### src/rtl/cpu_types_pkg.sv
`default_nettype none
// ============================================================================
// cpu_types_pkg : shared CPU datapath types (fetch/decode pipeline register)
// Rev 1.0
// ============================================================================
package cpu_types_pkg;

  typedef logic [31:0] word_t;

  typedef struct packed {
    word_t instr;
    word_t npc;
  } if_id_entry_t;

  localparam word_t NOP_INSTR_DEF = '0;

endpackage
`default_nettype wire

### src/rtl/if_id_buffer.sv
`default_nettype none
// ============================================================================
// if_id_buffer : small in-order FIFO decoupling instruction fetch from decode
// Rev 1.0
// ============================================================================
module if_id_buffer
  import cpu_types_pkg::*;
#(
  parameter int    DEPTH     = 2,
  parameter word_t NOP_INSTR = NOP_INSTR_DEF
) (
  input  logic                       CLK,
  input  logic                       nRST,
  input  logic                       enq_valid,
  input  logic [31:0]                enq_instr,
  input  logic [31:0]                enq_npc,
  output logic                       enq_ready,
  output logic                       deq_valid,
  output logic [31:0]                deq_instr,
  output logic [31:0]                deq_npc,
  input  logic                       deq_ready,
  input  logic                       flush,
  output logic [$clog2(DEPTH+1)-1:0] count
);

  localparam int PTR_W = (DEPTH > 1) ? $clog2(DEPTH) : 1;
  localparam int CNT_W = $clog2(DEPTH + 1);

  if ((DEPTH < 2) || ((DEPTH & (DEPTH - 1)) != 0)) begin : g_bad_depth
    $error("if_id_buffer: DEPTH must be a power of 2 and >= 2");
  end

  if_id_entry_t mem [DEPTH];

  logic [PTR_W-1:0] wr_ptr;
  logic [PTR_W-1:0] rd_ptr;
  logic             enq_fire;
  logic             deq_fire;
  if_id_entry_t     head;

  // enq_ready looks only at registered occupancy, never at deq_ready.
  assign enq_ready = (count < CNT_W'(DEPTH));
  assign deq_valid = (count != '0);
  assign enq_fire  = enq_valid & enq_ready;
  assign deq_fire  = deq_valid & deq_ready;
  assign head      = mem[rd_ptr];

  always_comb begin
    deq_instr = NOP_INSTR;
    deq_npc   = '0;
    if (deq_valid) begin
      deq_instr = head.instr;
      deq_npc   = head.npc;
    end
  end

  // Storage carries no reset; empty entries are masked by deq_valid.
  always_ff @(posedge CLK) begin
    if (enq_fire && !flush) begin
      mem[wr_ptr] <= '{instr: enq_instr, npc: enq_npc};
    end
  end

  always_ff @(posedge CLK or negedge nRST) begin
    if (!nRST) begin
      wr_ptr <= '0;
      rd_ptr <= '0;
      count  <= '0;
    end else if (flush) begin
      wr_ptr <= '0;
      rd_ptr <= '0;
      count  <= '0;
    end else begin
      if (enq_fire) wr_ptr <= wr_ptr + PTR_W'(1);
      if (deq_fire) rd_ptr <= rd_ptr + PTR_W'(1);
      case ({enq_fire, deq_fire})
        2'b10:   count <= count + CNT_W'(1);
        2'b01:   count <= count - CNT_W'(1);
        default: count <= count;
      endcase
    end
  end

`ifndef SYNTHESIS
  a_count_bound : assert property (@(posedge CLK) disable iff (!nRST)
    count <= CNT_W'(DEPTH));
  a_no_enq_full : assert property (@(posedge CLK) disable iff (!nRST)
    enq_fire |-> (count < CNT_W'(DEPTH)));
  a_valid_count : assert property (@(posedge CLK) disable iff (!nRST)
    deq_valid == (count != '0));
`endif

endmodule
`default_nettype wire

### config.mk
export PLATFORM = asap7
export DESIGN_NAME = if_id_buffer
export DESIGN_NICKNAME = d
export VERILOG_FILES = /design/src/rtl/cpu_types_pkg.sv /design/src/rtl/if_id_buffer.sv
export SDC_FILE = /design/constraint.sdc
export NUM_CORES = 1
export LEC_CHECK = 0
export CAP_MARGIN = 10
export CORE_MARGIN = 1
export CORE_UTILIZATION = 30
export CORNER = BC
export DETAILED_ROUTE_END_ITERATION = 8
export DONT_BUFFER_PORTS = 1
export GPL_ROUTABILITY_DRIVEN = 0
export SLEW_MARGIN = 0
export SYNTH_ARGS = -nofsm -noshare
export SYNTH_HDL_FRONTEND = slang
export SYNTH_SLANG_ARGS = --single-unit
### constraint.sdc
# times in ps, capacitances in fF
create_clock -name CLK -period 195 [get_ports CLK]
set_input_delay 9.75 -clock CLK [delete_from_list [all_inputs] [get_ports CLK]]
set_output_delay 9.75 -clock CLK [all_outputs]
set_load 2 [all_outputs]
# ---- Word level (Yosys, flattened, before mapping)
# Memory sizes are Yosys's and may differ from the RTL's.
# Index checks and enable logic that the tools add are counted.
dict set report totals {
  ram_bits 128
  memories 1
  output_inout_bits 68
  reg_bits 4
}
dict set report op_classes {
  magnitude_cmp 1
  n_eq_ne 2
  addsub 4
  muxes 10
  bitwise 2
  reduce_logical 6
}
# name words width rd rd_clocked_by_memory_dff write_ports line
set mem_list {}
lappend mem_list {mem 2 64 1 0 1 if_id_buffer.sv:33} ;# if_id_entry_t mem [DEPTH];
# cell n
set ops {}
lappend ops {{$mux 32} 2}
lappend ops {{$mux 1} 6}
lappend ops {{$reduce_bool 2->1} 3}
lappend ops {{$pmux 2 s2} 1}
lappend ops {{$reduce_bool 3->1} 1}
lappend ops {{$add 1x1->1 const B} 2}
lappend ops {{$add 2x1->2 const B} 1}
lappend ops {{$and 1x1->1} 2}
lappend ops {{$eq 2x1->1 const B} 1}
lappend ops {{$eq 2x2->1 const B} 1}
lappend ops {{$lt 2x2->1 const B} 1}
lappend ops {{$mux 2} 1}
lappend ops {{$sub 2x1->2 const B} 1}
lappend ops {{$logic_and 1x1->1} 1}
lappend ops {{$logic_not 1->1} 1}

# ---- Depth between registers and ports, before layout
# Gate-level depths: netlist of run 1.
dict set report logic_depth {
  depth_word 5
  depth_mapped 5
  depth_no_buf 3
}

# ---- Worst setup path before layout of run 1
# Ideal clock, no wire load.
dict set report synth_timing {
  path_kind {register to register}
  from {register count[1]}
  to {memory mem[1][10] (netlist name)}
  stages_incl_launch_ff 6
  setup_slack_ps 29.6
  setup_ps 15.0
  arrival_time_ps 150.4
  required_ps 180.0
  cell_sequence {DFFASRHQNx1 > AND2x4 > AND3x1 > BUFx6f > BUFx6f > OA21x2}
}
dict set report synth_between {
  elab_chain_len 5
}
# element line
set synth_rtl {}
lappend synth_rtl {{start, declared} if_id_buffer.sv:23} ;# output logic [$clog2(DEPTH+1)-1:0] count
lappend synth_rtl {{start signal, assigned} if_id_buffer.sv:77} ;# 2'b10: count <= count + CNT_W'(1);
lappend synth_rtl {{start signal, assigned} if_id_buffer.sv:78} ;# 2'b01: count <= count - CNT_W'(1);
lappend synth_rtl {{start signal, assigned} if_id_buffer.sv:79} ;# default: count <= count;
lappend synth_rtl {{$lt 2x2->1} if_id_buffer.sv:42} ;# assign enq_ready = (count < CNT_W'(DEPTH));
lappend synth_rtl {{$and 1x1->1} if_id_buffer.sv:44} ;# assign enq_fire = enq_valid & enq_ready;
lappend synth_rtl {{$logic_and 1x1->1} if_id_buffer.sv:59} ;# if (enq_fire && !flush) begin
lappend synth_rtl {{$mux 1} if_id_buffer.sv:59}
lappend synth_rtl {{$mux 1 (implied by the code)} if_id_buffer.sv:60} ;# mem[wr_ptr] <= '{instr: enq_instr, npc: enq_npc};
lappend synth_rtl {{end, declared} if_id_buffer.sv:33}
# No other way between the ends.

# ---- Worst setup path in the final report of run 1
dict set report layout_timing {
  from {register rd_ptr}
  to {output deq_npc[23]}
}
dict set report layout_between {
  elab_chain_len 2
}
# element line
set layout_rtl {}
lappend layout_rtl {{start, declared} if_id_buffer.sv:36} ;# logic [PTR_W-1:0] rd_ptr;
lappend layout_rtl {{start signal, assigned} if_id_buffer.sv:75} ;# if (deq_fire) rd_ptr <= rd_ptr + PTR_W'(1);
lappend layout_rtl {{$mem_v2 2x64} n/a}
lappend layout_rtl {{$mux 32} if_id_buffer.sv:51} ;# if (deq_valid) begin
lappend layout_rtl {{end, declared} if_id_buffer.sv:20} ;# output logic [31:0] deq_npc,
# No other way between the ends.

==> flow_summary.toml, run 1 <==
[drt]
viasPerCell = 6.95
wl_per_cell_um = 2.23
routed.top_layer = "M5"
drt_iter0_markers = 185
vias = 7962
wl_m3_um = 1210
dr.pass1.iters = 4
wl_um = 2560
drt-m2-wl_um = 1020
dr_wl_m4_um = 260
drcViolationCount = 0
ant_nets = 0

[layout]
antenna_cells = 0
nets = 1074
mostFrequentLayoutCell = "BUFx2"
post-route-util_pct = 40.2
drive_above_1_share_pct = 51.6
fin_cells = 1146
area_growth_syn_to_layout_pct = 31.7
layout_common_cells = "282 x BUFx2, 131 x INVx1, 128 x DFFHQNx1"

[placed_design]
numPortBuffers = 0
dp.cells = 821
preCtsSetupSlack_ps = 13.8
dp_hpwl_um = 1330

[yosys]
synth_top_area_share_pct = 40.4
async_reset_ff_share_pct = 3.03
yosysTopAreaCell = "DFFHQNx1"
ys.flop_type = "DFFHQNx1"
avgSynthCellArea_um2 = 0.124
synthesis.area_um2 = 92.3
seq_area_frac_synth_pct = 42.1
synth_seq_cells = 132
yosysWarnings = 1
netlist_instances = 747
synth_cell_types = 25
synth_area_leaders = "DFFHQNx1 40%, OA211x2 8.1%, OA21x2 7.3%"

[clocking]
h-tree-depth = 4
numCtsBuffers = 17
cts_max_path_buffers = 2
clkSinkCount = 132
clk_latency_ps = 63
cts_tree = "done"
clk_pin_slew_ps = 12
cts-root-buf = "BUFx4"

[floorplan]
die_width_um = 19.5
core_um2 = 302
rows = 64
ioPinCount = 137
die-area_um2 = 382
initial_core_util_pct = 30.5
die_h_um = 19.5

[run_status]
outcome = "finished, violations left"
violations = "setup timing"

[global_route]
grt_pass1_vias = 6793
grt_max_degree = 130
grt_overflow = 0
grtUsageTotal_pct = 7.53
grt_pass1_wl_um = 3630

[timing]
layout_setup_ws_ps = -14.0
rsz0062_at_grt = "true"
slew_viol_final = 0
fmax_ghz = 4.79
layout_min_cycle_time_ps = 209
final.setup_skew_ps = 3.51
whs_ps = 3.08
tns_ps = -694
hold_viol = 0
finalSetupViolCount = 64
fin_crit_sh_pct = 107
worst_slew_pin_slew_ps = 202
relSlewSlack_pct = 36.8

[pwr]
peakVddDrop_mv = 6.76
leakage_uw = 0.0758
power_density_nw_per_um2 = 32300

[setup_path]
critPathLaunchType = "flip-flop"
crit_path_start = "rd_ptr"
crit_chain = "BUFx3 -> BUFx6f -> BUFx12f -> NAND2x1 -> OA211x2"
r2r_setup_slack_ps = 5
required_ps = 185
worstPathArrival_ps = 199
reg2reg_depth = 7
path_class = "flip-flop to primary output"
endpoint_kind = "primary output"
cpPeakStageDelay_ps = 48
r2r_end = "mem[0][18]"
slowest_stage = "DFFASRHQNx1"
r2r-start = "count[1]"
crit_path_max_fanout = 10

[flow_run]
maxCapViolCount = 0

[min_path]
hold_path_depth = 5
whs_endpoint = "rd_ptr"
min_from = "deq_ready"
worst_hold_path_type = "input port to flip-flop"
-- sequential cells by signal (all words and copies together) (netlist names) --
signal and cells:
mem 128, count 2, wr_ptr 1, rd_ptr 1
-- final cells by class --
class                      instances  area, µm²
multi-input combinational        403       40.9
tap                              128       3.73
inverter                         132       5.79
fill                            1407        181
sequential                       132       38.8
clock buffer                      26       5.57
timing repair buffer             315       26.0
tie                                4      0.175
clock inverter                     6      0.554
-- per-layer routing --
| layer | global-route usage, % | up-vias |
|---|---|---|
| M4 | 3.57 | 86 |
| M7 | 0 | - |
| M3 | 14.4 | 509 |
| M1 | - | 3075 |
| M5 | 1.93 | 0 |
| M2 | 16.9 | 4292 |
| M6 | 0 | 0 |
-- critical path: cells and delay by family, from the launching register on --
| family | cells | cell delay, ps |
|---|---|---|
| AND/OR/NAND/NOR | 1 | 6 |
| flip-flops | 1 | 48 |
| buffers and inverters | 3 | 48 |
| AO/OA/AOI/OAI | 1 | 31 |
-- cell families after synthesis --
group	synth area share, %
compound gates	22.7
flops	42.1
xor+xnor	0.174
simple gates	21.4
other cells	0.0474
buf+inv	13.6
-- how the worst max path moves through the flow --
| stage | to | slack, ps | cells past startpoint |
|---|---|---|---|
| 2_1_floorplan | mem[1][10] | 30 | 5 |
| 3_3_place_gp | mem[1][58] | 17 | 4 |
| 3_5_place_dp | mem[1][43] | 14 | 4 |
| 4_1_cts | deq_instr[1] | -12 | 4 |
| 5_1_grt | deq_instr[21] | -24 | 4 |
| 6_report | deq_npc[23] | -14 | 5 |
-- stage by stage --
stage | total power (µW) | area, µm²
3_3_place_gp | 2480 | 92.6
6_report | 3930 | 122
3_5_place_dp | 2490 | 92.6
5_1_grt | 4030 | 122
4_1_cts | 3870 | 113
2_1_floorplan | 2430 | 92.4
-- cell usage after synthesis, drive strengths merged (2+ instances only) --
| cell | n |
|---|---|
| INV | 132 |
| DFFHQN | 128 |
| BUF | 79 |
| NAND2 | 66 |
| OA21 | 66 |
| AO21 | 65 |
| AND4 | 64 |
| OA211 | 64 |
| OR4 | 64 |
| AND2 | 4 |
| DFFASRHQN | 4 |
| AOI21 | 3 |
| AND3 | 2 |
| OR3 | 2 |
-- where the power goes --
group,switching (µW),internal [µW]
clock network,466,821
registers,128,1490
logic,474,552
-- timing repair --
action                                  in CTS  in global routing
endpoints found under the hold margin      135                 89
gates resized for setup                     14                 14
setup buffers                                4                  2
endpoints found under the setup margin      65                109
pin swaps                                    0                  5
hold buffers                               174                107
cloned                                       2                  4
Power figures use the tool's default switching activity.
==> run 2, diff against run 1 <==
CELL_PAD_IN_SITES_DETAIL_PLACEMENT = 1   (was unset)
CELL_PAD_IN_SITES_GLOBAL_PLACEMENT = 1   (was unset)
PLACE_DENSITY_LB_ADDON = 0.1   (was unset)
REMOVE_ABC_BUFFERS = 1   (was unset)
SETUP_SLACK_MARGIN = 10.0   (was unset)
==> flow_summary.toml, run 2 (synthesis results as in run 1) <==
[run_status]
outcome = "finished, violations left"
violations = "setup timing"

[clocking]
clkSinkCount = 132
cts_tree = "done"
numCtsBuffers = 17
clk_latency_ps = 63
cts-root-buf = "BUFx4"
cts_max_path_buffers = 2
h-tree-depth = 4
clk_pin_slew_ps = 14

[drt]
wl_um = 3000
ant_nets = 0
wl_per_cell_um = 2.56
drt_iter0_markers = 118
dr.pass1.iters = 5
viasPerCell = 7.10
vias = 8321
drcViolationCount = 0

[setup_path]
critPathLaunchType = "flip-flop"
cpPeakStageDelay_ps = 45
worstPathArrival_ps = 210
endpoint_kind = "primary output"
required_ps = 185
crit_path_max_fanout = 20
r2r_setup_slack_ps = 12
r2r_end = "mem[1][30]"
path_buf_inv = 2
path_delay_family = "buffers and inverters"
slowest_stage = "DFFASRHQNx1"
reg2reg_depth = 6
crit_chain = "BUFx6f -> NAND2x2 -> BUFx4f -> OA211x2"
path_class = "flip-flop to primary output"
r2r-start = "count[1]"

[timing]
fmax_ghz = 4.56
slew_viol_final = 0
tns_ps = -1313
finalSetupViolCount = 64
final.setup_skew_ps = 4.00
worst_slew_pin_slew_ps = 142
layout_min_cycle_time_ps = 219
relSlewSlack_pct = 55.6
rsz0062_at_grt = "true"
fin_crit_sh_pct = 112
hold_viol = 0
layout_setup_ws_ps = -24.3

[pwr]
power_density_nw_per_um2 = 30900
switching_share_pct = 28.9
peakVddDrop_mv = 5.73
seq_power_share_pct = 42.7
leakage_uw = 0.0771
p_switching_uw = 1100
comb_power_share_pct = 28.4
power.internal_uw = 2700
pwr-share-clk_pct = 28.9

[global_route]
grt_pass1_wl_um = 4150
grt_pass1_vias = 7511
grt_max_degree = 130
grt_overflow = 0
grtUsageTotal_pct = 8.80

[floorplan]
rows = 64
ioPinCount = 137
core_um2 = 302
die_h_um = 19.5
die-area_um2 = 382
die_width_um = 19.5
initial_core_util_pct = 30.5

[placed_design]
preCtsSetupSlack_ps = 21.3
dp_hpwl_um = 1430
numPortBuffers = 0
dp.cells = 817

[min_path]
min_from = "enq_instr[20]"
hold_path_depth = 5
worst_hold_path_type = "input port to flip-flop"
whs_endpoint = "mem[1][52]"

[layout]
fin_cells = 1172
area_growth_syn_to_layout_pct = 33.1
nets = 1100
drive_above_1_share_pct = 53.4
largest_register = "mem"
top_regs = "mem: 128 flops, count: 2 flops"
mostFrequentLayoutCell = "BUFx2"
antenna_cells = 0
layout_common_cells = "308 x BUFx2, 131 x INVx1, 128 x DFFHQNx1"
largest_reg_flops = 128

[flow_run]
maxCapViolCount = 0
[run 2: layer usage]
metal / track usage (%) / part of all wire, % / wire length (µm) / vias to the layer above
M6: 0 / 0 / 0 / 0
M4: 3.17 / 7.4 / 222 / 89
M2: 19.9 / 43 / 1280 / 4660
M5: 2.19 / 2.5 / 74 / 0
M3: 17.6 / 48 / 1430 / 445
M7: 0 / 0 / 0 / -
M1: - / - / - / 3127
[run 2: area by class of cell]
class                      count  area, µm²
clock buffer                  22       4.27
multi-input combinational    403       41.2
clock inverter                10      0.831
timing repair buffer         341       28.0
inverter                     132       5.79
sequential                   132       38.8
fill                        1935        180
tap                          128       3.73
tie                            4      0.175
[run 2: timing repair]
action / in CTS / in global routing
setup buffers: 6 / 1
pin swaps: 8 / 16
hold buffers: 173 / 136
endpoints found under the setup margin: 65 / 146
cloned: 5 / 2
resized for setup: 11 / 10
hold endpoints to repair: 135 / 119
[run 2: how the worst max path moves through the flow]
| stage | start | endpoint | cells after the start |
|---|---|---|---|
| floorplan | wr_ptr | mem[0][0] | 3 |
| global placement | count[1] | mem[1][49] | 5 |
| detailed placement | count[1] | mem[1][18] | 5 |
| CTS | count[1] | deq_npc[17] | 4 |
| global route | count[1] | deq_npc[29] | 4 |
| finish | count[1] | deq_npc[16] | 4 |
[run 2: power by group through the flow]
stage          Sequential, µW  Clock [µW]  Combinational (µW)
3_5_place_dp             1650           0                 848
3_3_place_gp             1650           0                 835
6_report                 1620        1100                1080
2_1_floorplan            1690           0                 730
4_1_cts                  1620        1110                 999
5_1_grt                  1630        1140                1130
[run 2: worst min-delay path, stage by stage]
cell and delay (ps):
BUFx2 10, BUFx2 11, BUFx2 12, OR4x1 12
OA21x2 13
[run 2: through the flow]
stage | utilization (%) | hold WS [ps] | power, µW | instance area [µm²]
2_1_floorplan | - | -7.15 | 2420 | 85.6
6_report | 40.6 | 3.38 | 3800 | 123
4_1_cts | 37.0 | -34.9 | 3730 | 112
5_1_grt | 40.6 | -0.185 | 3910 | 123
3_3_place_gp | 30.5 | -7.04 | 2480 | 92.2
3_5_place_dp | 30.5 | -7.03 | 2500 | 92.2
==> run 3, diff against run 2 <==
clock period = 220 ps   (was 195 ps; I/O delays follow)
==> flow_summary.toml, run 3 (synthesis results as in run 1) <==
[floorplan]
die_h_um = 19.5
ioPinCount = 137
core_um2 = 302
die-area_um2 = 382
die_width_um = 19.5
initial_core_util_pct = 30.5
rows = 64

[layout]
layout_common_cells = "349 x BUFx2, 131 x INVx1, 128 x DFFHQNx1"
largest_reg_flops = 128
fin_cells = 1218
area_growth_syn_to_layout_pct = 41.5
post-route-util_pct = 43.2
drive_above_1_share_pct = 57.3
mostFrequentLayoutCell = "BUFx2"
antenna_cells = 0
fin_area_um2 = 131
nets = 1146
top_regs = "mem: 128 flops, count: 2 flops"
largest_register = "mem"

[pwr]
switching_share_pct = 27.1
comb_power_share_pct = 29.0
seq_power_share_pct = 38.8
leakage_uw = 0.0864
p_switching_uw = 1010
pwr-share-clk_pct = 32.2
power.internal_uw = 2720
peakVddDrop_mv = 6.04
power_density_nw_per_um2 = 28600

[setup_path]
worstPathArrival_ps = 313
required_ps = 274
reg2reg_depth = 5
critPathLaunchType = "flip-flop"
cp_common_cell = "BUFx2"
slowest_stage = "DFFASRHQNx1"
r2r_setup_slack_ps = -39
crit_path_start = "wr_ptr"
crit_chain = "BUFx24 -> AND4x1 -> BUFx2 -> AO21x2 -> BUFx2"
crit_path_max_fanout = 129
path_class = "flip-flop to flip-flop"
endpoint_kind = "flip-flop"
endpoint = "mem[0][17]"
r2r-start = "wr_ptr"
r2r_end = "mem[0][17]"
cpPeakStageDelay_ps = 50

[drt]
vias = 8502
ant_nets = 0
viasPerCell = 6.98
dr.pass1.iters = 4
drcViolationCount = 0
wl_um = 3020
drt_iter0_markers = 155
wl_per_cell_um = 2.48

[timing]
fin_crit_sh_pct = 118
slew_viol_final = 0
hold_viol = 0
worst_slew_pin_slew_ps = 276
finalSetupViolCount = 57
layout_setup_ws_ps = -39.0
relSlewSlack_pct = 13.7
whs_ps = 0.0241
layout_min_cycle_time_ps = 259
final.setup_skew_ps = 3.03
rsz0062_at_grt = "true"
fmax_ghz = 3.86

[global_route]
grt_pass1_vias = 7507
grt_max_degree = 130
grt_overflow = 0
grtUsageTotal_pct = 8.87
grt_pass1_wl_um = 4190

[placed_design]
numPortBuffers = 0
placedInstanceArea_um2 = 92.3
dp_hpwl_um = 1420
dp.cells = 816
preCtsSetupSlack_ps = 37.7

[clocking]
cts-root-buf = "BUFx4"
cts_max_path_buffers = 2
h-tree-depth = 4
clkSinkCount = 132
clk_latency_ps = 62
numCtsBuffers = 17
cts_tree = "done"
clk_pin_slew_ps = 13

[flow_run]
maxCapViolCount = 0

[run_status]
outcome = "finished, violations left"
violations = "setup timing"

[min_path]
min_from = "flush"
worst_hold_path_type = "input port to flip-flop"
[run 3: worst max-delay path: cells and delay by family, from the launching register on]
kind / cells / cell delay [ps]
and+or+nand+nor: 1 / 49
DFF: 1 / 50
AOI/OAI and AO/OA: 1 / 11
buffers and inverters: 3 / 54
[run 3: how the worst min path moves through the flow]
stage / end / cells after the start
detailed placement: count[0] / 0
global placement: count[0] / 0
floorplan: count[0] / 0
CTS: mem[0][20] / 2
global route: mem[1][16] / 4
finish: mem[1][16] / 4
[run 3: final cells by class]
cell class	count	area [µm²]
clock buffers	27	6.01
inverters	132	5.79
fillers	1972	172
repair buffers	387	33.1
flip-flops and latches	132	38.8
clock inverters	5	0.467
tie cells	4	0.175
well taps	128	3.73
multi-input cells	403	42.4
[run 3: through the flow]
stage	power, µW	setup TNS [ps]
after global routing	3840	-1694
after CTS	3620	0
after detailed placement	2210	0
after global placement	2200	0
after floorplan	2140	-44073
final	3730	-1340
[run 3: metal layers]
layer / part of all wire, % / wire length [µm] / track usage [%]
M5: 2.5 / 77 / 2.33
M3: 49 / 1470 / 17.8
M6: 0 / 0 / 0
M4: 7.5 / 228 / 3.09
M7: 0 / 0 / 0
M2: 41 / 1250 / 19.9
[run 3: timing repair]
item | CTS | global route
cloned | 8 | 5
gates resized for setup | 30 | 21
endpoints found under the setup margin | 64 | 140
setup buffers | 8 | 1
pin swaps | 39 | 23
hold buffers | 174 | 174
hold endpoints to repair | 135 | 131
[run 3: power groups by stage]
stage,combinational (µW),sequential [µW],clock (µW)
after floorplan,647,1490,0
after global placement,741,1460,0
final,1080,1450,1200
after CTS,954,1450,1220
after global routing,1130,1460,1240
after detailed placement,750,1460,0
